The PDK used here is IHP SG13G2 with a modified .lib file: the timing, capacitance and power values were changed, while the .lef, .gds and wire RC files are unchanged. All results below are for the modified .lib, and differ from what the original PDK gives.

File: config.mk
export PLATFORM = ihp-sg13g2
export DESIGN_NAME = if_stage_flat
export DESIGN_NICKNAME = d
export VERILOG_FILES = /design/src/rtl/if_stage_if.sv /design/src/rtl/if_stage.sv /design/src/flat_wrapper.sv
export SDC_FILE = /design/constraint.sdc
export NUM_CORES = 1
export LEC_CHECK = 0
export ABC_CLOCK_PERIOD_IN_PS = 3400
export CORE_MARGIN = 30
export CORE_UTILIZATION = 50
export DETAILED_ROUTE_END_ITERATION = 6
export DONT_BUFFER_PORTS = 1
export GPL_TIMING_DRIVEN = 1
export LIB_FILES = /design/modified/sg13g2_stdcell_typ_1p20V_25C.lib
export PLACE_DENSITY = 0.78
export SETUP_SLACK_MARGIN = 0.15
export SYNTH_ARGS = -nofsm -noshare
export SYNTH_HDL_FRONTEND = slang
export SYNTH_SLANG_ARGS = --single-unit
File: constraint.sdc
create_clock -name clk -period 3.4 [get_ports clk]
set_input_delay 0.17 -clock clk [delete_from_list [all_inputs] [get_ports clk]]
set_output_delay 0.17 -clock clk [all_outputs]
set_load 0.05 [all_outputs]
File: src/rtl/if_stage_if.sv
// Instruction-memory fetch bus between the fetch stage (master) and imem (slave).
// One request is outstanding at a time; imem_ack is a one-cycle data-valid pulse.
interface if_stage_if;
  logic        imem_req;
  logic [31:0] imem_addr;
  logic        imem_ack;
  logic [31:0] imem_rdata;

  modport master (
    output imem_req,
    output imem_addr,
    input  imem_ack,
    input  imem_rdata
  );

  modport slave (
    input  imem_req,
    input  imem_addr,
    output imem_ack,
    output imem_rdata
  );
endinterface

File: src/rtl/if_stage.sv
// MIPS instruction fetch stage: PC, req/ack fetch FSM, one-entry skid buffer
// and the IF/ID output register, with decode-side stall and redirect (flush).
module if_stage #(
  parameter logic [31:0] RESET_PC = 32'h0000_0000
) (
  input  logic              clk,
  input  logic              rst_n,
  if_stage_if.master        imem,
  input  logic              stall,
  input  logic              redirect,
  input  logic [31:0]       redirect_pc,
  output logic [31:0]       ins,
  output logic              ins_valid,
  output logic [31:0]       pc_out,
  output logic [31:0]       pc_plus4
);

  typedef enum logic [1:0] {
    S_IDLE = 2'd0,
    S_WAIT = 2'd1,
    S_FULL = 2'd2,
    S_DROP = 2'd3
  } state_e;

  state_e      state_q,     state_d;
  logic [31:0] pc_q,        pc_d;
  logic [31:0] pend_pc_q,   pend_pc_d;
  logic [31:0] ins_q,       ins_d;
  logic [31:0] pc_out_q,    pc_out_d;
  logic        ins_valid_q, ins_valid_d;
  logic [31:0] skid_q,      skid_d;
  logic [31:0] skid_pc_q,   skid_pc_d;

  logic [31:0] target_pc;
  logic [31:0] pc_next_seq;
  logic        slot_free;

  assign target_pc   = {redirect_pc[31:2], 2'b00};
  assign pc_next_seq = pc_q + 32'd4;
  assign slot_free   = !ins_valid_q || !stall;

  always_comb begin
    // NOTE: every variable gets a default before any branch so no path
    // leaves it unassigned; otherwise synthesis infers a latch.
    state_d     = state_q;
    pc_d        = pc_q;
    pend_pc_d   = pend_pc_q;
    ins_d       = ins_q;
    pc_out_d    = pc_out_q;
    ins_valid_d = ins_valid_q;
    skid_d      = skid_q;
    skid_pc_d   = skid_pc_q;

    if (ins_valid_q && !stall) begin
      ins_valid_d = 1'b0;
    end

    if (redirect) begin
      // Flush: the output slot empties and leaving S_FULL drops the skid entry.
      ins_valid_d = 1'b0;
      case (state_q)
        S_WAIT: begin
          if (imem.imem_ack) begin
            pc_d    = target_pc;
            state_d = S_WAIT;
          end else begin
            pend_pc_d = target_pc;
            state_d   = S_DROP;
          end
        end
        S_DROP: begin
          pend_pc_d = target_pc;
          if (imem.imem_ack) begin
            pc_d    = target_pc;
            state_d = S_WAIT;
          end
        end
        default: begin
          pc_d    = target_pc;
          state_d = S_WAIT;
        end
      endcase
    end else begin
      case (state_q)
        S_IDLE: begin
          state_d = S_WAIT;
        end
        S_WAIT: begin
          if (imem.imem_ack) begin
            pc_d = pc_next_seq;
            if (slot_free) begin
              ins_d       = imem.imem_rdata;
              pc_out_d    = pc_q;
              ins_valid_d = 1'b1;
            end else begin
              skid_d    = imem.imem_rdata;
              skid_pc_d = pc_q;
              state_d   = S_FULL;
            end
          end
        end
        S_FULL: begin
          // In S_FULL the output register is always valid, so slot free == !stall.
          if (!stall) begin
            ins_d       = skid_q;
            pc_out_d    = skid_pc_q;
            ins_valid_d = 1'b1;
            state_d     = S_WAIT;
          end
        end
        S_DROP: begin
          if (imem.imem_ack) begin
            pc_d    = pend_pc_q;
            state_d = S_WAIT;
          end
        end
        default: begin
          state_d = S_IDLE;
        end
      endcase
    end
  end

  always_ff @(posedge clk) begin
    // NOTE: state registers use non-blocking assignments so every flop samples
    // pre-edge values regardless of statement order.
    if (!rst_n) begin
      state_q     <= S_IDLE;
      pc_q        <= RESET_PC;
      pend_pc_q   <= RESET_PC;
      ins_q       <= 32'd0;
      pc_out_q    <= 32'd0;
      ins_valid_q <= 1'b0;
      // NOTE: the skid data is only meaningful in S_FULL, but it is reset anyway
      // so the stage comes out of reset with fully deterministic contents.
      skid_q      <= 32'd0;
      skid_pc_q   <= 32'd0;
    end else begin
      state_q     <= state_d;
      pc_q        <= pc_d;
      pend_pc_q   <= pend_pc_d;
      ins_q       <= ins_d;
      pc_out_q    <= pc_out_d;
      ins_valid_q <= ins_valid_d;
      skid_q      <= skid_d;
      skid_pc_q   <= skid_pc_d;
    end
  end

  // pc_q is the in-flight address in both S_WAIT and S_DROP, so it never
  // moves while a request is outstanding.
  assign imem.imem_req  = (state_q == S_WAIT) || (state_q == S_DROP);
  assign imem.imem_addr = pc_q;

  assign ins       = ins_q;
  assign ins_valid = ins_valid_q;
  assign pc_out    = pc_out_q;
  assign pc_plus4  = pc_out_q + 32'd4;

endmodule

File: src/flat_wrapper.sv
// flat-port wrapper written by rule: the top's interface ports become plain ports
module if_stage_flat 
#(
  parameter logic [31:0] RESET_PC = 32'h0000_0000
)
  (clk, rst_n, stall, redirect, redirect_pc, ins, ins_valid, pc_out, pc_plus4, imem_imem_req, imem_imem_addr, imem_imem_ack, imem_imem_rdata);
  if_stage_if imem_i ();
  input  logic clk;
  input  logic rst_n;
  input  logic stall;
  input  logic redirect;
  input  logic [31:0] redirect_pc;
  output logic [31:0] ins;
  output logic ins_valid;
  output logic [31:0] pc_out;
  output logic [31:0] pc_plus4;
  output wire logic [$bits(imem_i.imem_req)-1:0] imem_imem_req;
  output wire logic [$bits(imem_i.imem_addr)-1:0] imem_imem_addr;
  input wire logic [$bits(imem_i.imem_ack)-1:0] imem_imem_ack;
  input wire logic [$bits(imem_i.imem_rdata)-1:0] imem_imem_rdata;
  assign imem_imem_req = imem_i.imem_req;
  assign imem_imem_addr = imem_i.imem_addr;
  assign imem_i.imem_ack = imem_imem_ack;
  assign imem_i.imem_rdata = imem_imem_rdata;
  if_stage #(.RESET_PC(RESET_PC)) u_core (.clk(clk), .rst_n(rst_n), .imem(imem_i), .stall(stall), .redirect(redirect), .redirect_pc(redirect_pc), .ins(ins), .ins_valid(ins_valid), .pc_out(pc_out), .pc_plus4(pc_plus4));
endmodule
File: ihp-sg13g2_excerpts/config.mk
# Excerpt of ihp-sg13g2/config.mk
# The design's config.mk overrides what is set with ?=.
export DONT_USE_CELLS += \
sg13g2_lgcp_1 \
sg13g2_sighold \
sg13g2_slgcp_1 \
sg13g2_dfrbp_2
export IO_PLACER_V ?= Metal2
export IO_PLACER_H ?= Metal3
export CORE_MARGIN ?= 17.5
export PLACE_DENSITY ?= 0.65
export MIN_ROUTING_LAYER    ?= Metal2
export MAX_ROUTING_LAYER    ?= Metal5
File: ihp-sg13g2_excerpts/tech.lef
# Excerpt of ihp-sg13g2/lef/sg13g2_tech.lef
LAYER Metal2
  TYPE ROUTING ;
  DIRECTION VERTICAL ;
  PITCH 0.48 ;
  WIDTH 0.20 ;
END Metal2
LAYER Metal3
  TYPE ROUTING ;
  DIRECTION HORIZONTAL ;
  PITCH 0.42 ;
  WIDTH 0.20 ;
END Metal3
LAYER Metal4
  TYPE ROUTING ;
  DIRECTION VERTICAL ;
  PITCH 0.48 ;
  WIDTH 0.20 ;
END Metal4
LAYER Metal5
  TYPE ROUTING ;
  DIRECTION HORIZONTAL ;
  PITCH 0.42 ;
  WIDTH 0.20 ;
END Metal5
# Excerpt of ihp-sg13g2/lef/sg13g2_stdcell.lef
SITE CoreSite
  CLASS CORE ;
  SIZE 0.48 BY 3.78 ;
END CoreSite
File: ihp-sg13g2_excerpts/setRC.tcl
# Excerpt of ihp-sg13g2/setRC.tcl
# Resistance in kohm and capacitance in pF, per um of wire. Final timing uses extracted values instead.
set_layer_rc -layer Metal2 -resistance 2.53519E-03 -capacitance 1.69121E-04
set_layer_rc -layer Metal3 -resistance 1.54329E-03 -capacitance 1.82832E-04
set_layer_rc -layer Metal4 -resistance 6.31424E-04 -capacitance 1.66454E-04
set_layer_rc -layer Metal5 -resistance 6.84051E-04 -capacitance 8.57431E-05
set_wire_rc -signal -resistance 2.07259E-03 -capacitance 1.73072E-04
set_wire_rc -clock -resistance 2.48603E-03 -capacitance 1.44812E-04
File: ihp-sg13g2_excerpts/modified/cells.lib
/* modified .lib (not the original values) */
/* An excerpt, not the whole library; the values are the modified ones that the flow read. It holds,
   for a selection of cell families, the type with the most instances after synthesis (run 1). Some
   cells of the worst setup path after layout (run 1) are included. Some of that path's arcs have
   their delay table, with only the index points near the path's slews and loads. The other tables
   are samples, cut to their first index points. Other cells, attributes and tables are omitted. */
/* /design/modified/sg13g2_stdcell_typ_1p20V_25C.lib (modified) */
library (sg13g2_stdcell_typ_1p20V_25C) {
  delay_model : table_lookup;
  capacitive_load_unit (1,pf);
  leakage_power_unit : "1pW";
  time_unit : "1ns";
  voltage_unit : "1V";
  nom_voltage : 1.2;
  power_lut_template (POWER_7x7ds1) {
    variable_1 : input_transition_time;
    variable_2 : total_output_net_capacitance;
  }
  lu_table_template (TIMING_DELAY_7x7ds1) {
    variable_1 : input_net_transition;
    variable_2 : total_output_net_capacitance;
  }
  power_lut_template (passive_POWER_7x1ds1) {
    variable_1 : input_transition_time;
  }
  cell (sg13g2_a21oi_1) {
    area : 9.072;
    cell_leakage_power : 122.49;
    pin (Y) {
      direction : "output";
      function : "!((A1*A2)+B1)";
      timing () {
        related_pin : "A1";
        timing_sense : negative_unate;
        timing_type : combinational;
        cell_rise (TIMING_DELAY_7x7ds1) {
          index_1 ("0.0186, 0.0966");
          index_2 ("0.001, 0.0234, 0.039");
          values ( \
            "0.0417501, 0.159046, 0.239175", \
            "0.0646565, 0.187934, 0.268441" \
          );
        }
      }
      internal_power () {
        related_pin : "B1";
        rise_power (POWER_7x7ds1) {
          index_1 ("0.0186, 0.0966, 0.174");
          index_2 ("0.001, 0.0234, 0.039");
          values ( \
            "0.00185202, 0.00222153, 0.00218744", \
            "0.00180293, 0.00201601, 0.00205567", \
            "0.0019301, 0.00195279, 0.00200193" \
          );
        }
      }
    }
    pin (A1) {
      direction : "input";
      capacitance : 0.00400851;
    }
    pin (A2) {
      direction : "input";
      capacitance : 0.00405582;
    }
    pin (B1) {
      direction : "input";
      capacitance : 0.00382813;
    }
  }
  cell (sg13g2_and2_1) {
    area : 9.072;
    cell_leakage_power : 246.322;
    pin (X) {
      direction : "output";
      function : "(A*B)";
      timing () {
        related_pin : "A";
        timing_sense : positive_unate;
        timing_type : combinational;
        cell_rise (TIMING_DELAY_7x7ds1) {
          index_1 ("0.0966, 0.174");
          index_2 ("0.039, 0.0648, 0.108");
          values ( \
            "0.146192, 0.195724, 0.278285", \
            "0.161493, 0.211031, 0.293577" \
          );
        }
      }
    }
    pin (A) {
      direction : "input";
      capacitance : 0.00305107;
    }
    pin (B) {
      direction : "input";
      capacitance : 0.00304334;
    }
  }
  cell (sg13g2_buf_1) {
    area : 7.2576;
    cell_leakage_power : 115.833;
    pin (X) {
      direction : "output";
      function : "A";
      timing () {
        related_pin : "A";
        timing_sense : positive_unate;
        timing_type : combinational;
        cell_rise (TIMING_DELAY_7x7ds1) {
          index_1 ("0.0186, 0.0966");
          index_2 ("0.001, 0.0234");
          values ( \
            "0.0372757, 0.0864863", \
            "0.0622307, 0.111921" \
          );
        }
      }
    }
    pin (A) {
      direction : "input";
      capacitance : 0.00282924;
    }
  }
  cell (sg13g2_dfrbpq_1) {
    area : 48.9888;
    cell_leakage_power : 587.093;
    pin (Q) {
      direction : "output";
      function : "IQ";
      timing () {
        related_pin : "CLK";
        timing_sense : non_unate;
        timing_type : rising_edge;
        cell_rise (TIMING_DELAY_7x7ds1) {
          index_1 ("0.0186, 0.0966");
          index_2 ("0.0648, 0.108");
          values ( \
            "0.343477, 0.46541", \
            "0.382139, 0.504152" \
          );
        }
      }
    }
    pin (CLK) {
      direction : "input";
      capacitance : 0.0034344;
      internal_power () {
        rise_power (passive_POWER_7x1ds1) {
          index_1 ("0.0186, 0.0966");
          values ( \
            "0.0114887, 0.0110869" \
          );
        }
      }
    }
    pin (D) {
      direction : "input";
      capacitance : 0.00176033;
    }
    pin (RESET_B) {
      direction : "input";
      capacitance : 0.00630746;
    }
    ff (IQ,IQN) {
      clear : "RESET_B'";
      clocked_on : "CLK";
      next_state : "D";
    }
  }
  cell (sg13g2_inv_1) {
    area : 5.4432;
    cell_leakage_power : 112.146;
    pin (Y) {
      direction : "output";
      function : "!(A)";
      timing () {
        related_pin : "A";
        timing_sense : negative_unate;
        timing_type : combinational;
        cell_rise (TIMING_DELAY_7x7ds1) {
          index_1 ("0.0186, 0.0966");
          index_2 ("0.001, 0.0234");
          values ( \
            "0.0240607, 0.0993294", \
            "0.0466051, 0.149033" \
          );
        }
      }
    }
    pin (A) {
      direction : "input";
      capacitance : 0.00295347;
    }
  }
  cell (sg13g2_mux2_1) {
    area : 18.144;
    cell_leakage_power : 288.217;
    pin (X) {
      direction : "output";
      function : "(!S*A0)+(S*A1)";
      timing () {
        related_pin : "A0";
        timing_sense : positive_unate;
        timing_type : combinational;
        cell_rise (TIMING_DELAY_7x7ds1) {
          index_1 ("0.0186, 0.0966, 0.174");
          index_2 ("0.001, 0.0234, 0.039");
          values ( \
            "0.100314, 0.189982, 0.246345", \
            "0.145406, 0.235497, 0.291982", \
            "0.176091, 0.267316, 0.323983" \
          );
        }
      }
      internal_power () {
        related_pin : "S";
        rise_power (POWER_7x7ds1) {
          index_1 ("0.0186, 0.0966");
          index_2 ("0.001, 0.0234, 0.039");
          values ( \
            "0.00907677, 0.00945737, 0.00948487", \
            "0.00898543, 0.00934673, 0.00940513" \
          );
        }
      }
    }
    pin (A0) {
      direction : "input";
      capacitance : 0.00311422;
    }
    pin (A1) {
      direction : "input";
      capacitance : 0.00323076;
    }
    pin (S) {
      direction : "input";
      capacitance : 0.00565635;
    }
  }
  cell (sg13g2_nand2_1) {
    area : 7.2576;
    cell_leakage_power : 128.368;
    pin (Y) {
      direction : "output";
      function : "!(A*B)";
    }
    pin (A) {
      direction : "input";
      capacitance : 0.0032611;
    }
    pin (B) {
      direction : "input";
      capacitance : 0.00336528;
    }
  }
  cell (sg13g2_nand4_1) {
    area : 10.8864;
    pin (Y) {
      direction : "output";
      function : "!(A*B*C*D)";
      timing () {
        related_pin : "A";
        timing_sense : negative_unate;
        timing_type : combinational;
        cell_fall (TIMING_DELAY_7x7ds1) {
          index_1 ("0.174, 0.3294, 0.6408");
          index_2 ("0.0234, 0.039, 0.0648");
          values ( \
            "0.342102, 0.481926, 0.711133", \
            "0.409991, 0.556771, 0.788243", \
            "0.517954, 0.686774, 0.937596" \
          );
        }
      }
      timing () {
        related_pin : "C";
        timing_sense : negative_unate;
        timing_type : combinational;
        cell_fall (TIMING_DELAY_7x7ds1) {
          index_1 ("0.0186, 0.0966, 0.174");
          index_2 ("0.001, 0.0234");
          values ( \
            "0.0894844, 0.290539", \
            "0.118469, 0.324425", \
            "0.138722, 0.353882" \
          );
        }
      }
    }
    pin (A) {
      direction : "input";
      capacitance : 0.00324426;
    }
    pin (B) {
      direction : "input";
      capacitance : 0.00340168;
    }
    pin (C) {
      direction : "input";
      capacitance : 0.00342285;
    }
    pin (D) {
      direction : "input";
      capacitance : 0.00338925;
    }
  }
  cell (sg13g2_nor2_1) {
    area : 7.2576;
    cell_leakage_power : 152.579;
    pin (Y) {
      direction : "output";
      function : "!(A+B)";
    }
    pin (A) {
      direction : "input";
      capacitance : 0.00428736;
    }
    pin (B) {
      direction : "input";
      capacitance : 0.00411587;
    }
  }
  cell (sg13g2_nor3_2) {
    area : 16.3296;
    pin (Y) {
      direction : "output";
      function : "!(A+B+C)";
      timing () {
        related_pin : "A";
        timing_sense : negative_unate;
        timing_type : combinational;
        cell_rise (TIMING_DELAY_7x7ds1) {
          index_1 ("0.3294, 0.6408, 1.263");
          index_2 ("0.001, 0.0468");
          values ( \
            "0.0899731, 0.253962", \
            "0.104387, 0.29972", \
            "0.117993, 0.369022" \
          );
        }
      }
    }
    pin (A) {
      direction : "input";
      capacitance : 0.00812116;
    }
    pin (B) {
      direction : "input";
      capacitance : 0.00811004;
    }
    pin (C) {
      direction : "input";
      capacitance : 0.00785631;
    }
  }
  cell (sg13g2_o21ai_1) {
    area : 9.072;
    cell_leakage_power : 234.284;
    pin (Y) {
      direction : "output";
      function : "!((A1+A2)*B1)";
      timing () {
        related_pin : "A1";
        timing_sense : negative_unate;
        timing_type : combinational;
        cell_rise (TIMING_DELAY_7x7ds1) {
          index_1 ("0.0186, 0.0966");
          index_2 ("0.001, 0.0234");
          values ( \
            "0.062831, 0.210209", \
            "0.0896274, 0.24067" \
          );
        }
      }
    }
    pin (A1) {
      direction : "input";
      capacitance : 0.00374242;
    }
    pin (A2) {
      direction : "input";
      capacitance : 0.00370807;
    }
    pin (B1) {
      direction : "input";
      capacitance : 0.00356269;
    }
  }
  cell (sg13g2_or2_1) {
    area : 9.072;
    cell_leakage_power : 125.236;
    pin (X) {
      direction : "output";
      function : "(A+B)";
      timing () {
        related_pin : "A";
        timing_sense : positive_unate;
        timing_type : combinational;
        cell_rise (TIMING_DELAY_7x7ds1) {
          index_1 ("0.0186, 0.0966");
          index_2 ("0.001, 0.0234, 0.039");
          values ( \
            "0.0648217, 0.140692, 0.19064", \
            "0.10756, 0.184032, 0.234041" \
          );
        }
      }
    }
    pin (A) {
      direction : "input";
      capacitance : 0.00254281;
    }
    pin (B) {
      direction : "input";
      capacitance : 0.00236603;
    }
  }
  cell (sg13g2_tiehi) {
    area : 7.2576;
    cell_leakage_power : 92.3251;
    pin (L_HI) {
      direction : "output";
      function : "1";
    }
  }
  cell (sg13g2_xnor2_1) {
    area : 14.5152;
    cell_leakage_power : 231.773;
    pin (Y) {
      direction : "output";
      function : "!(A^B)";
      timing () {
        related_pin : "B";
        timing_sense : non_unate;
        timing_type : combinational;
        cell_rise (TIMING_DELAY_7x7ds1) {
          index_1 ("0.174, 0.3294");
          index_2 ("0.039, 0.0648, 0.108");
          values ( \
            "0.365704, 0.524874, 0.791141", \
            "0.43892, 0.602571, 0.869221" \
          );
        }
      }
    }
    pin (A) {
      direction : "input";
      capacitance : 0.00685858;
    }
    pin (B) {
      direction : "input";
      capacitance : 0.00620774;
    }
  }
}
The following results are with the modified .lib, not the original.
**Yosys cells after proc, flatten, opt, wreduce, memory -nomap -nowiden**

Index checks and enable logic that the tools add are counted.

- Word-level logic and storage cells: 70
- Input port bits: 69
- Register bits after elaboration: 195
- Output and inout bits: 130

- Add/sub/neg operators: 2
- Muxes and demuxes: 29
- Reductions and logical operators: 16
- Equal/unequal tests: 12
- Bitwise gates (word level): 3

Operators with widths:

| operator | count |
|---|---|
| 32-bit 2-to-1 mux | 12 |
| 32-bit case mux with 2 select lines | 4 |
| 32-bit by 3-bit adder with 32-bit output, second input constant | 2 |
| 2-bit 2-to-1 mux | 6 |
| 3-bit != test, second input constant | 4 |
| 2-bit case mux with 4 select lines | 1 |
| 4-bit AND reduction | 2 |
| 2-bit != test, second input constant | 3 |
| 3-bit AND reduction | 2 |
| 5-bit AND reduction | 1 |
| 2-bit equality test, second input constant | 2 |
| 1-bit 2-to-1 mux | 4 |
| 2-bit case mux with 2 select lines | 1 |
| 2-bit nonzero test | 2 |
| 2-bit OR reduction | 2 |
| 3-bit by 2-bit != test with 1-bit output, second input constant | 1 |
| 1-bit inverter | 3 |
| 3-bit nonzero test | 1 |
| 2-bit by 1-bit equality test with 1-bit output, second input constant | 1 |
| 1-bit logical NOT | 2 |
| 2-bit logical NOT | 1 |
| 1-bit logical OR | 2 |
| 2-bit by 1-bit != test with 1-bit output, second input constant | 1 |
| 1-bit case mux with 2 select lines | 1 |
| 1-bit logical AND | 1 |

**Longest topological paths before layout**

Gate-level depths: netlist (run 1).

- Depth in word-level cells: 6
- Gate-level depth with buffers: 9
- Mapped depth without buffers: 5

**Worst setup path after synthesis (run 1)**

No wires, ideal clock.

- Path type: register to output
- From: register u_core.pc_out_q[3], in the netlist u_core.pc_out[3]
- To: output port pc_plus4[25]
- Cell stages (with the launch flop): 7
- Data required time: 3.230 ns
- Path buffers: 1
- Arrival: 1.685 ns
- Setup slack: 1.545 ns
- Cells stage by stage: dfrbpq_1 -> nand4_1 -> nor3_2 -> and2_1 -> buf_8 -> nand4_1 -> xnor2_1

- Longest elaborated chain between the ends: 1

Ends and longest elaborated chain:

| item | RTL line | RTL |
|---|---|---|
| from (decl) | if_stage.sv:29 | `logic [31:0] pc_out_q, pc_out_d;` |
| from (signal assigned) | if_stage.sv:143 | `pc_out_q <= pc_out_d;` |
| 32-bit by 3-bit adder with 32-bit output | if_stage.sv:158 | `assign pc_plus4 = pc_out_q + 32'd4;` |
| to (decl) | flat_wrapper.sv:16 | `output logic [31:0] pc_plus4;` |

No other way between the ends.

**Final worst setup path (run 1)**

- From: register u_core.pc_out_q[2], in the netlist u_core.pc_out[2]
- To: output port pc_plus4[31]

Same word-level chain as after synthesis.

**The excerpt's cells in the synthesized netlist (run 1)**

Instances and area:

| cell | count | area (sq um) |
|---|---|---|
| dfrbpq_1 | 187 | 9160.9 |
| a21oi_1 | 144 | 1306.4 |
| and2_1 | 115 | 1043.3 |
| nand2_1 | 102 | 740.3 |
| mux2_1 | 91 | 1651.1 |
| buf_1 | 91 | 660.4 |
| nor2_1 | 77 | 558.8 |
| o21ai_1 | 51 | 462.7 |
| xnor2_1 | 27 | 391.9 |
| nand4_1 | 19 | 206.8 |
| inv_1 | 19 | 103.4 |
| or2_1 | 4 | 36.3 |
| nor3_2 | 3 | 49.0 |
| tiehi | 1 | 7.3 |
| other types (21) | 260 | 2748.4 |
| all cells | 1191 | 19127.0 |

**Cell delays on the worst setup path of the routed design (run 1)**

Loads are pin plus wire capacitance. Wire resistance can move a delay away from a plain table lookup.

- Path type: register to output
- Clock arrival at the launching flip-flop: 0.2941 ns

Arcs:

| cell | timing arc | transitions | wire delay to the input (ns) | input transition (ns) | fanout | load capacitance (pF) | cell delay (ns) |
|---|---|---|---|---|---|---|---|
| dfrbpq_1 | CLK -> Q | rise -> rise | 0.0000 | 0.0212 | 8 | 0.0899 | 0.4138 |
| nand4_1 | A -> Y | rise -> fall | 0.0007 | 0.3736 | 4 | 0.0344 | 0.5302 |
| nor3_2 | A -> Y | fall -> rise | 0.0006 | 0.4853 | 5 | 0.0279 | 0.2027 |
| and2_1 | A -> X | rise -> rise | 0.0004 | 0.1671 | 7 | 0.0406 | 0.1626 |
| nand4_1 | C -> Y | rise -> fall | 0.0012 | 0.1188 | 1 | 0.0089 | 0.1979 |
| xnor2_1 | B -> Y | fall -> rise | 0.0001 | 0.1953 | 1 | 0.0546 | 0.4713 |

- Arrival: 2.2765 ns
- Data required time: 3.2300 ns
- Setup slack: 0.9535 ns

The following results are with the modified .lib, not the original.
==> flow_metrics.env, run 1 <==
export IMPL_status="finished, violations left"
export IMPL_failed_checks="negative hold slack, max-fanout violations"
export IMPL_cpMaxStageDelayCell="nand4_1"
export IMPL_portBuffers=0
export IMPL_place_hpwl_mm=32.7
export IMPL_n_antenna_cell=0
export IMPL_path_cells="nand4_1 -> nor3_2 -> and2_1 -> nand4_1 -> xnor2_1"
export IMPL_netlist_cell_type_count=35
export IMPL_finalCritPeriodShare=0.720
export IMPL_synth_cells=1191
export IMPL_worstPathRequired_ps=3230
export IMPL_fmax_mhz=409
export IMPL_period_minus_slack_ps=2450
export IMPL_root_buffer="buf_8"
export IMPL_p_int_w=0.00485
export IMPL_hold_ws_ps=-14.1
export IMPL_drt_total_wl_mm=43.5
export IMPL_cts_buffers=49
export IMPL_fillCellCount=1959
export IMPL_io_pins=199
export IMPL_synth_most_common_cell="dfrbpq_1"
export IMPL_cp_start_kind="flip-flop"
export IMPL_die_area_sq_um=65300
export IMPL_cpMostUsedCell="nand4_1"
export IMPL_yosysWarningCount=1
export IMPL_slew_violations=0
export IMPL_ys_top_cells_by_area="dfrbpq_1 48%, mux2_1 8.6%, a21oi_1 6.8%, and2_1 5.5%, nand2_1 3.9%"
export IMPL_hold_violations=9
export IMPL_maxSlewHeadroom=0.782
export IMPL_cts_tree="built"
export IMPL_final_instance_count_excl_fill=1460
export IMPL_synth_area_leader_cell="dfrbpq_1"
export IMPL_htree_levels=5
export IMPL_syn_avg_cell_area_sq_um=16.1
export IMPL_metal3WireLength_mm=19.9
export IMPL_highest_layer="Metal5"
export IMPL_drive_gt1_frac=0.0404
export IMPL_clkSinkCount=187
export IMPL_crit_path_end_kind="primary output"
export IMPL_p_per_area_nw_per_um2=271
export IMPL_fin_ws_ps=953
export IMPL_dr_pass1_iters=5
export IMPL_via_per_inst=6.05
export IMPL_routed_wl_metal4_mm=1.89
export IMPL_p_leak_nw=1600
export IMPL_num_vias=8831
export IMPL_antenna_found_initial=1
export IMPL_grt_overflow_total=0
export IMPL_comb_power_share=0.063
export IMPL_critical_path_class="flip-flop to primary output"
export IMPL_ys_flop_type="dfrbpq_1"
export IMPL_fp_dieW_um=256
export IMPL_row_count=51
export IMPL_maxCapViolCount=0
export IMPL_initial_core_util=0.509
export IMPL_clk_path_buf_depth=3
export IMPL_syn_cell_area_sq_um=19100
export IMPL_grt_max_degree=64
export IMPL_clkLatencyLatePin_ps=300
export IMPL_tap_cells=0
export IMPL_ys_seq_elements=187
export IMPL_dp_slack_ps=1210
export IMPL_worstPathArrival_ps=2280
export IMPL_p_clk_frac=0.385
export IMPL_syn_to_final_growth_pct=17.2
export IMPL_coreArea_sq_um=37600
export IMPL_fin_skew_ps=4.20
export IMPL_route_antenna_remaining_nets=0
export IMPL_path_max_fanout=8
export IMPL_ir_drop_v=0.00395
export IMPL_grt_pass1_wl_mm=64.2
export IMPL_track_usage=0.0858
export IMPL_route_detailed_drc=0
export IMPL_synthTopCellsByCount="187 x dfrbpq_1, 144 x a21oi_1, 115 x and2_1"
export IMPL_clkTransAtPathRegs_ps=20
export IMPL_postLayoutCellArea_sq_um=22400
export IMPL_setup_viol=0
export IMPL_swShare=0.202
export IMPL_dpl_instance_area_sq_um=20300
export IMPL_die_h_um=256
export IMPL_rsz0062_at_grt="no"
export IMPL_yosysSeqAreaShare=0.479
export IMPL_hold_class="primary input to flip-flop"
export IMPL_synth_top_area_share=0.479
export IMPL_wl_per_cell_um=29.8
export IMPL_power_switching_w=0.00123
export IMPL_tightest_slew_ps=547
export IMPL_place_gp_congestion=0.566
export IMPL_grt_pass1_vias=8724
export IMPL_cts_resized=0
export IMPL_drtIter0Drc=537
export IMPL_metal2_length_mm=21.5
export IMPL_max_stage_delay_ps=530
export IMPL_place_inst=1370
export IMPL_layout_nets=1526
export IMPL_drv_fanout=1
export IMPL_fin_setup_tns_ps=0
export IMPL_p_seq_frac=0.552
## layout make-up
cell class / count / area (sq um) / area share
tie: 193 / 1400 / 0.0625
timing repair buffer: 137 / 1290 / 0.0577
sequential: 187 / 9160 / 0.409
inverter: 19 / 103 / 0.00461
multi-input combinational: 870 / 8910 / 0.397
clock buffer: 54 / 1550 / 0.0691
## per-layer routing
metal | up-vias | GRT usage
Metal1 | 4539 | -
Metal2 | 3983 | 0.206
Metal3 | 298 | 0.142
Metal4 | 11 | 0.00198
Metal5 | - | 0
## flip-flops by register name, summed over array words and instances (netlist names)
| name | cells |
|---|---|
| u_core.ins | 32 |
| u_core.skid_q | 32 |
| u_core.imem.imem_addr | 30 |
| u_core.pc_out | 30 |
| u_core.pend_pc_q | 30 |
| u_core.skid_pc_q | 30 |
| u_core.state_q | 2 |
| u_core.ins_valid | 1 |
## power by group through the flow
stage | Clock (W) | Combinational [W] | Sequential [W]
finish | 0.00234 | 0.000382 | 0.00336
global route | 0.00245 | 0.000419 | 0.00337
CTS | 0.00236 | 0.000375 | 0.00336
detailed placement | 0 | 0.000340 | 0.00338
global placement | 0 | 0.000335 | 0.00338
floorplan | 0 | 0.000302 | 0.00335
## worst max-delay path, delay by kind of cell (launching register included)
kind,cells,cell delay (ps)
XOR/XNOR,1,470
flip-flops,1,410
AND/OR/NAND/NOR,4,1090
## timing repair
item	4_1_cts	5_1_grt
hold buffers	33	0
setup endpoints to repair	0	0
hold endpoints to repair	50	0
setup buffers	0	0
## per-stage QoR
step	utilization	total power (W)
finish	0.597	0.00608
global route	0.597	0.00624
CTS	0.596	0.00610
detailed placement	0.540	0.00372
global placement	0.540	0.00371
floorplan	-	0.00365
## logic make-up after synthesis
family	Yosys count	synth area share
muxes	91	0.0863
other	2	0.000759
and+or+nand+nor	510	0.234
DFF	187	0.479
xor gates and xnor gates	37	0.0281
buffers and inverters	132	0.0547
AOI/OAI and AO/OA	232	0.118
## worst paths after layout
check	start	to	slack, ps	cells past startpoint
worst max-delay path	u_core.pc_out[2]$_SDFFE_PN0P_	pc_plus4[31]	950	5
worst min-delay path	rst_n	u_core.imem.imem_addr[12]$_SDFFE_PN0P_	-10	1
worst max register to register	u_core.imem.imem_addr[10]$_SDFFE_PN0P_	u_core.imem.imem_addr[23]$_SDFFE_PN0P_	1200	6
worst min register to register	u_core.skid_pc_q[18]$_SDFFE_PN0P_	u_core.skid_pc_q[18]$_SDFFE_PN0P_	300	2
## cell usage in the layout (no fill, tap or decap), types with 2 or more instances in the layout
master / netlist / routed
or4_1: 2 / 2
nand4_1: 19 / 19
xnor2_1: 27 / 27
nand2b_1: 73 / 73
nor2b_1: 10 / 10
and4_1: 5 / 5
nor4_1: 11 / 11
nand3b_1: 2 / 2
tiehi: 1 / 187
tielo: 1 / 6
dlygate4sd3_1: 0 / 33
or2_1: 4 / 4
xor2_1: 10 / 10
and2_1: 115 / 115
a21oi_1: 144 / 144
a22oi_1: 11 / 11
nor3_1: 47 / 47
buf_2: 14 / 5
dfrbpq_1: 187 / 187
mux2_1: 91 / 91
a221oi_1: 17 / 17
buf_16: 1 / 16
o21ai_1: 51 / 51
nand3_1: 30 / 30
buf_8: 1 / 33
nand2_1: 102 / 102
nor3_2: 3 / 3
inv_1: 19 / 19
buf_1: 91 / 104
a21o_1: 9 / 9
nor2_1: 77 / 77
and3_1: 7 / 7
No activity file was read; power rests on OpenSTA's default activity.
==> inputs of run 2 (changes only) <==
- ABC_AREA: unset -> 1
- ABC_CLOCK_PERIOD_IN_PS: 3400 -> 2200
- PLACE_DENSITY: 0.78 -> 0.81
- clock period: 3.4 -> 2.2 ns (I/O delays scaled with it)
The following results are with the modified .lib, not the original.
==> flow_metrics.env, run 2 <==
export IMPL_critical_path_class="flip-flop to primary output"
export IMPL_place_inst=1594
export IMPL_n_antenna_cell=0
export IMPL_clkTransAtPathRegs_ps=20
export IMPL_syn_cell_area_sq_um=18200
export IMPL_synth_area_leader_cell="dfrbpq_1"
export IMPL_cts_buffers=49
export IMPL_p_leak_nw=1330
export IMPL_grt_max_degree=38
export IMPL_grt_pass1_vias=9942
export IMPL_p_per_area_nw_per_um2=395
export IMPL_ys_seq_elements=187
export IMPL_fin_ws_ps=-656
export IMPL_htree_levels=5
export IMPL_maxCapViolCount=0
export IMPL_fillCellCount=1680
export IMPL_initial_core_util=0.505
export IMPL_cp_start_kind="flip-flop"
export IMPL_dr_pass1_iters=5
export IMPL_worstPathArrival_ps=2750
export IMPL_hold_violations=0
export IMPL_synth_comb_area_leader="simple AND/OR/NAND/NOR gates"
export IMPL_final_instance_count_excl_fill=1815
export IMPL_route_antenna_remaining_nets=0
export IMPL_synth_most_common_cell="nor2_1"
export IMPL_clk_path_buf_depth=3
export IMPL_finalCritPeriodShare=1.30
export IMPL_yosysWarningCount=1
export IMPL_clkSinkCount=187
export IMPL_drv_fanout=1
export IMPL_portBuffers=0
export IMPL_multi_input_area_sq_um=7830
export IMPL_tightest_slew_ps=513
export IMPL_grt_overflow_total=0
export IMPL_failed_checks="max-fanout violations, negative setup slack"
export IMPL_track_usage=0.0977
export IMPL_yosysSeqAreaShare=0.503
export IMPL_coreArea_sq_um=36000
export IMPL_via_per_inst=5.68
export IMPL_drtIter0Drc=768
export IMPL_num_vias=10300
export IMPL_antenna_found_initial=0
export IMPL_die_h_um=251
export IMPL_rsz0062_at_grt="yes"
export IMPL_grt_pass1_wl_mm=70.8
export IMPL_setup_viol=14
export IMPL_maxSlewHeadroom=0.795
export IMPL_max_stage_delay_ps=390
export IMPL_final_core_util=0.674
export IMPL_syn_to_final_growth_pct=33.3
export IMPL_root_buffer="buf_8"
export IMPL_ys_flop_type="dfrbpq_1"
export IMPL_synth_compound_area_frac=0.126
export IMPL_synthTopCellsByCount="415 x nor2_1, 187 x dfrbpq_1, 173 x a21oi_1"
export IMPL_worstPathRequired_ps=2090
export IMPL_synth_simple_area_share=0.281
export IMPL_netlist_cell_type_count=27
export IMPL_synth_top_area_share=0.503
export IMPL_path_max_fanout=2
export IMPL_die_area_sq_um=62900
export IMPL_postLayoutCellArea_sq_um=24300
export IMPL_cpMaxStageDelayCell="xnor2_1"
export IMPL_fin_skew_ps=6.01
export IMPL_place_hpwl_mm=34.4
export IMPL_yosys_mux_area_fraction=0
export IMPL_status="finished, violations left"
export IMPL_crit_path_end_kind="primary output"
export IMPL_fp_dieW_um=251
export IMPL_hold_class="primary input to flip-flop"
export IMPL_syn_avg_cell_area_sq_um=14.2
export IMPL_mostFrequentLayoutCell="nor2_1"
export IMPL_wl_per_cell_um=26.5
export IMPL_period_minus_slack_ps=2860
export IMPL_cts_tree="built"
export IMPL_fmax_mhz=350
export IMPL_io_pins=199
export IMPL_ys_top_cells_by_area="dfrbpq_1 50%, nor2_1 17%, a21oi_1 8.6%, nor3_1 5.6%, buf_1 3.7%"
export IMPL_layout_common_cells="411 x nor2_1, 257 x buf_1, 187 x tiehi"
export IMPL_drive_gt1_frac=0.101
export IMPL_ir_drop_v=0.00453
export IMPL_synth_cells=1286
export IMPL_place_gp_congestion=0.533
export IMPL_tap_cells=0
export IMPL_clkLatencyLatePin_ps=290
export IMPL_seqCellArea_sq_um=9180
export IMPL_slew_violations=0
export IMPL_route_detailed_drc=0
export IMPL_synth_xor_area_frac=0.0175
export IMPL_dpl_instance_area_sq_um=20700
export IMPL_row_count=50
export IMPL_drt_total_wl_mm=48.0
export IMPL_layout_nets=1879
export IMPL_cpMostUsedCell="buf_1"
run 2: cell types whose count changed after synthesis, moves of 14 or more:
cell / change
buf_2: -14
nor2_1: +338
nand2_2: +15
and2_1: -115
nor3_1: +65
inv_1: +95
mux2_1: -91
nand4_1: -19
o21ai_1: -34
nor2b_1: +42
nand2_1: -94
a21oi_1: +29
nand3_1: -22
nand2b_1: -69
run 2: final timing paths:
kind	slack, ps	startpoint	end	cells after the start
min	10	redirect	u_core.imem.imem_addr[11]$_SDFFE_PN0P_	2
min reg2reg	290	u_core.skid_q[10]$_SDFFE_PN0P_	u_core.skid_q[10]$_SDFFE_PN0P_	2
max reg2reg	0	u_core.imem.imem_addr[2]$_SDFFE_PN0P_	u_core.imem.imem_addr[30]$_SDFFE_PN0P_	21
max	-660	u_core.pc_out[3]$_SDFFE_PN0P_	pc_plus4[6]	36
run 2: cell families after synthesis:
family                 count (synthesis)
other                                  2
flip-flops                           187
AND/OR/NAND/NOR                      633
buffers and inverters                208
XOR/XNOR                              22
AO/OA/AOI/OAI                        234
run 2: power breakdown:
| group | switching [W] | internal [W] |
|---|---|---|
| clock network | 0.00126 | 0.00237 |
| registers | 0.000120 | 0.00496 |
| logic | 0.000625 | 0.000245 |
run 2: repair_timing:
action,in CTS,in global routing
pin swaps,10,23
gates resized for setup,5,42
setup endpoints to repair,19,29
hold buffers,61,4
hold endpoints to repair,63,5
setup buffers,85,15
run 2: worst max-delay path, delay by kind of cell (launching register included):
kind / cells / cell delay [ps]
flops: 1 / 190
xor+xnor: 1 / 390
buf+inv: 32 / 1670
simple gates: 3 / 190
run 2: cell type report:
type / count / area share
clock buffers: 56 / 0.0644
inverters: 116 / 0.0278
multi-input cells: 889 / 0.323
flip-flops and latches: 187 / 0.378
tie cells: 193 / 0.0577
repair buffers: 374 / 0.149
run 2: per-layer routing:
metal,global-route usage,routed length [um]
Metal4,0.00520,3190
Metal3,0.151,20700
Metal5,0,23
Metal2,0.245,24200
run 2: stage by stage:
stage	setup TNS [ps]	total power (W)	worst slack, ps	hold WS [ps]
after floorplan	-2560	0.00566	-431	184
after global placement	-16.6	0.00584	-16.6	185
after detailed placement	-127	0.00586	-77.2	188
after CTS	-3020	0.00957	-392	1.47
after global routing	-8400	0.00985	-795	4.44
final	-5020	0.00958	-656	13.9
==> inputs of run 3 (changes only) <==
- ABC_AREA: 1 -> unset
The following results are with the modified .lib, not the original.
==> flow_metrics.env, run 3 (synthesis gave the netlist of run 1 again) <==
export IMPL_status="finished, violations left"
export IMPL_failed_checks="negative hold slack, max-fanout violations"
export IMPL_place_hpwl_mm=33.6
export IMPL_cts_buffers=49
export IMPL_tap_cells=0
export IMPL_power_w=0.00944
export IMPL_layout_common_cells="187 x dfrbpq_1, 187 x tiehi, 173 x buf_1"
export IMPL_cts_tree="built"
export IMPL_reg2reg_slack_ps=500
export IMPL_rsz0062_at_grt="no"
export IMPL_route_detailed_drc=0
export IMPL_fillCellCount=1909
export IMPL_hold_violations=4
export IMPL_worstReg2RegEnd="u_core.imem.imem_addr[20]$_SDFFE_PN0P_"
export IMPL_htree_levels=5
export IMPL_fin_setup_tns_ps=0
export IMPL_p_leak_nw=1550
export IMPL_path_max_fanout=7
export IMPL_worstRegToRegCells=5
export IMPL_clkSinkCount=187
export IMPL_reg2reg_from="u_core.imem.imem_addr[18]$_SDFFE_PN0P_"
export IMPL_drv_fanout=1
export IMPL_via_per_inst=5.91
export IMPL_tightest_slew_ps=540
export IMPL_grt_max_degree=72
export IMPL_maxCapViolCount=0
export IMPL_setup_viol=0
export IMPL_place_gp_congestion=0.564
export IMPL_grt_pass1_vias=9108
export IMPL_root_buffer="buf_8"
export IMPL_fp_dieW_um=256
export IMPL_syn_to_final_growth_pct=20.9
export IMPL_cpMaxStageDelayCell="dfrbpq_1"
export IMPL_slew_violations=0
export IMPL_dr_pass1_iters=4
export IMPL_drt_total_wl_mm=45.2
export IMPL_clkTransAtPathRegs_ps=20
export IMPL_finalCritPeriodShare=0.842
export IMPL_fin_skew_ps=4.38
export IMPL_hold_depth=3
export IMPL_critPathBufInv=1
export IMPL_portBuffers=0
export IMPL_hold_class="primary input to flip-flop"
export IMPL_worstPathArrival_ps=1740
export IMPL_grt_pass1_wl_mm=66.3
export IMPL_maxSlewHeadroom=0.785
export IMPL_fmax_mhz=540
export IMPL_row_count=51
export IMPL_antenna_found_initial=0
export IMPL_critical_path_class="flip-flop to primary output"
export IMPL_num_vias=9159
export IMPL_track_usage=0.0883
export IMPL_coreArea_sq_um=37600
export IMPL_clk_path_buf_depth=3
export IMPL_worstPathRequired_ps=2090
export IMPL_max_stage_delay_ps=400
export IMPL_ir_drop_v=0.00975
export IMPL_hold_ws_ps=-11.8
export IMPL_grt_overflow_total=0
export IMPL_worstHoldEndpoint="u_core.state_q[1]$_SDFFE_PN0P_"
export IMPL_cp_start_kind="flip-flop"
export IMPL_initial_core_util=0.509
export IMPL_io_pins=199
export IMPL_path_cells="nand2_2 -> nor3_2 -> and2_1 -> nand4_1 -> xnor2_1 -> buf_1"
export IMPL_layout_nets=1612
export IMPL_p_per_area_nw_per_um2=408
export IMPL_drive_gt1_frac=0.0485
export IMPL_wl_per_cell_um=29.2
export IMPL_critPathTopFamily="simple AND/OR/NAND/NOR gates"
export IMPL_route_antenna_remaining_nets=0
export IMPL_die_h_um=256
export IMPL_crit_path_end_kind="primary output"
export IMPL_drtIter0Drc=650
export IMPL_clkLatencyLatePin_ps=290
export IMPL_worstHoldStart="redirect"
export IMPL_die_area_sq_um=65300
export IMPL_period_minus_slack_ps=1850
## run 3: worst max-delay path by stage
| stage | from | endpoint | slack [ps] | cells past startpoint |
|---|---|---|---|---|
| global route | u_core.pc_out[8]$_SDFFE_PN0P_ | pc_plus4[25] | 210 | 7 |
| detailed placement | u_core.pc_out[8]$_SDFFE_PN0P_ | pc_plus4[30] | 400 | 5 |
| CTS | u_core.pc_out[8]$_SDFFE_PN0P_ | pc_plus4[30] | 180 | 5 |
| finish | u_core.pc_out[6]$_SDFFE_PN0P_ | pc_plus4[25] | 350 | 6 |
| floorplan | u_core.pc_out[3]$_SDFFE_PN0P_ | pc_plus4[25] | 400 | 6 |
| global placement | u_core.pc_out[8]$_SDFFE_PN0P_ | pc_plus4[30] | 380 | 5 |
## run 3: stage by stage
step / hold slack, ps / setup WS (ps) / instances / util / area, sq um
6_report: -11.8 / 348 / 1549 / 0.616 / 23100
5_1_grt: 2.83 / 205 / 1546 / 0.615 / 23100
4_1_cts: 0.249 / 184 / 1527 / 0.611 / 22900
3_5_place_dp: 227 / 397 / 1438 / 0.554 / 20800
3_3_place_gp: 222 / 379 / 1438 / 0.554 / 20800
2_1_floorplan: 220 / 405 / 1382 / - / 20500
## run 3: timing repair
action,in CTS,in global routing
hold endpoints to repair,105,2
hold buffers,35,1
resized for setup,1,5
setup buffers,0,6
setup endpoints to repair,2,4
pin swaps,0,4
gates cloned,0,0
## run 3: per-layer routing
metal / global-route usage / wire [um] / vias up
Metal1: - / - / 4727
Metal2: 0.208 / 22100 / 4122
Metal3: 0.148 / 21100 / 304
Metal4: 0.00356 / 1980 / 6
Metal5: 0 / 5 / -
## run 3: where the power goes
part	internal, W	switching, W
logic	0.000221	0.000534
clock network	0.00236	0.00125
registers	0.00494	0.000140
## run 3: final cells by class
type                            count  area (sq um)  area share
Clock buffer                       54          1550      0.0670
Multi-Input combinational cell    870          8920       0.386
Tie cell                          193          1400      0.0606
Sequential cell                   187          9160       0.396
Timing Repair Buffer              223          1980      0.0854
Inverter                           19           103     0.00447
Antenna cell                        3          16.3    0.000706
## run 3: worst reg2reg max path, stage by stage, from the launching register on
cell and delay [ps]:
dfrbpq_1 420, nand4_1 430, nor2_1 200, nand4_1 210, a221oi_1 220, a21o_1 110
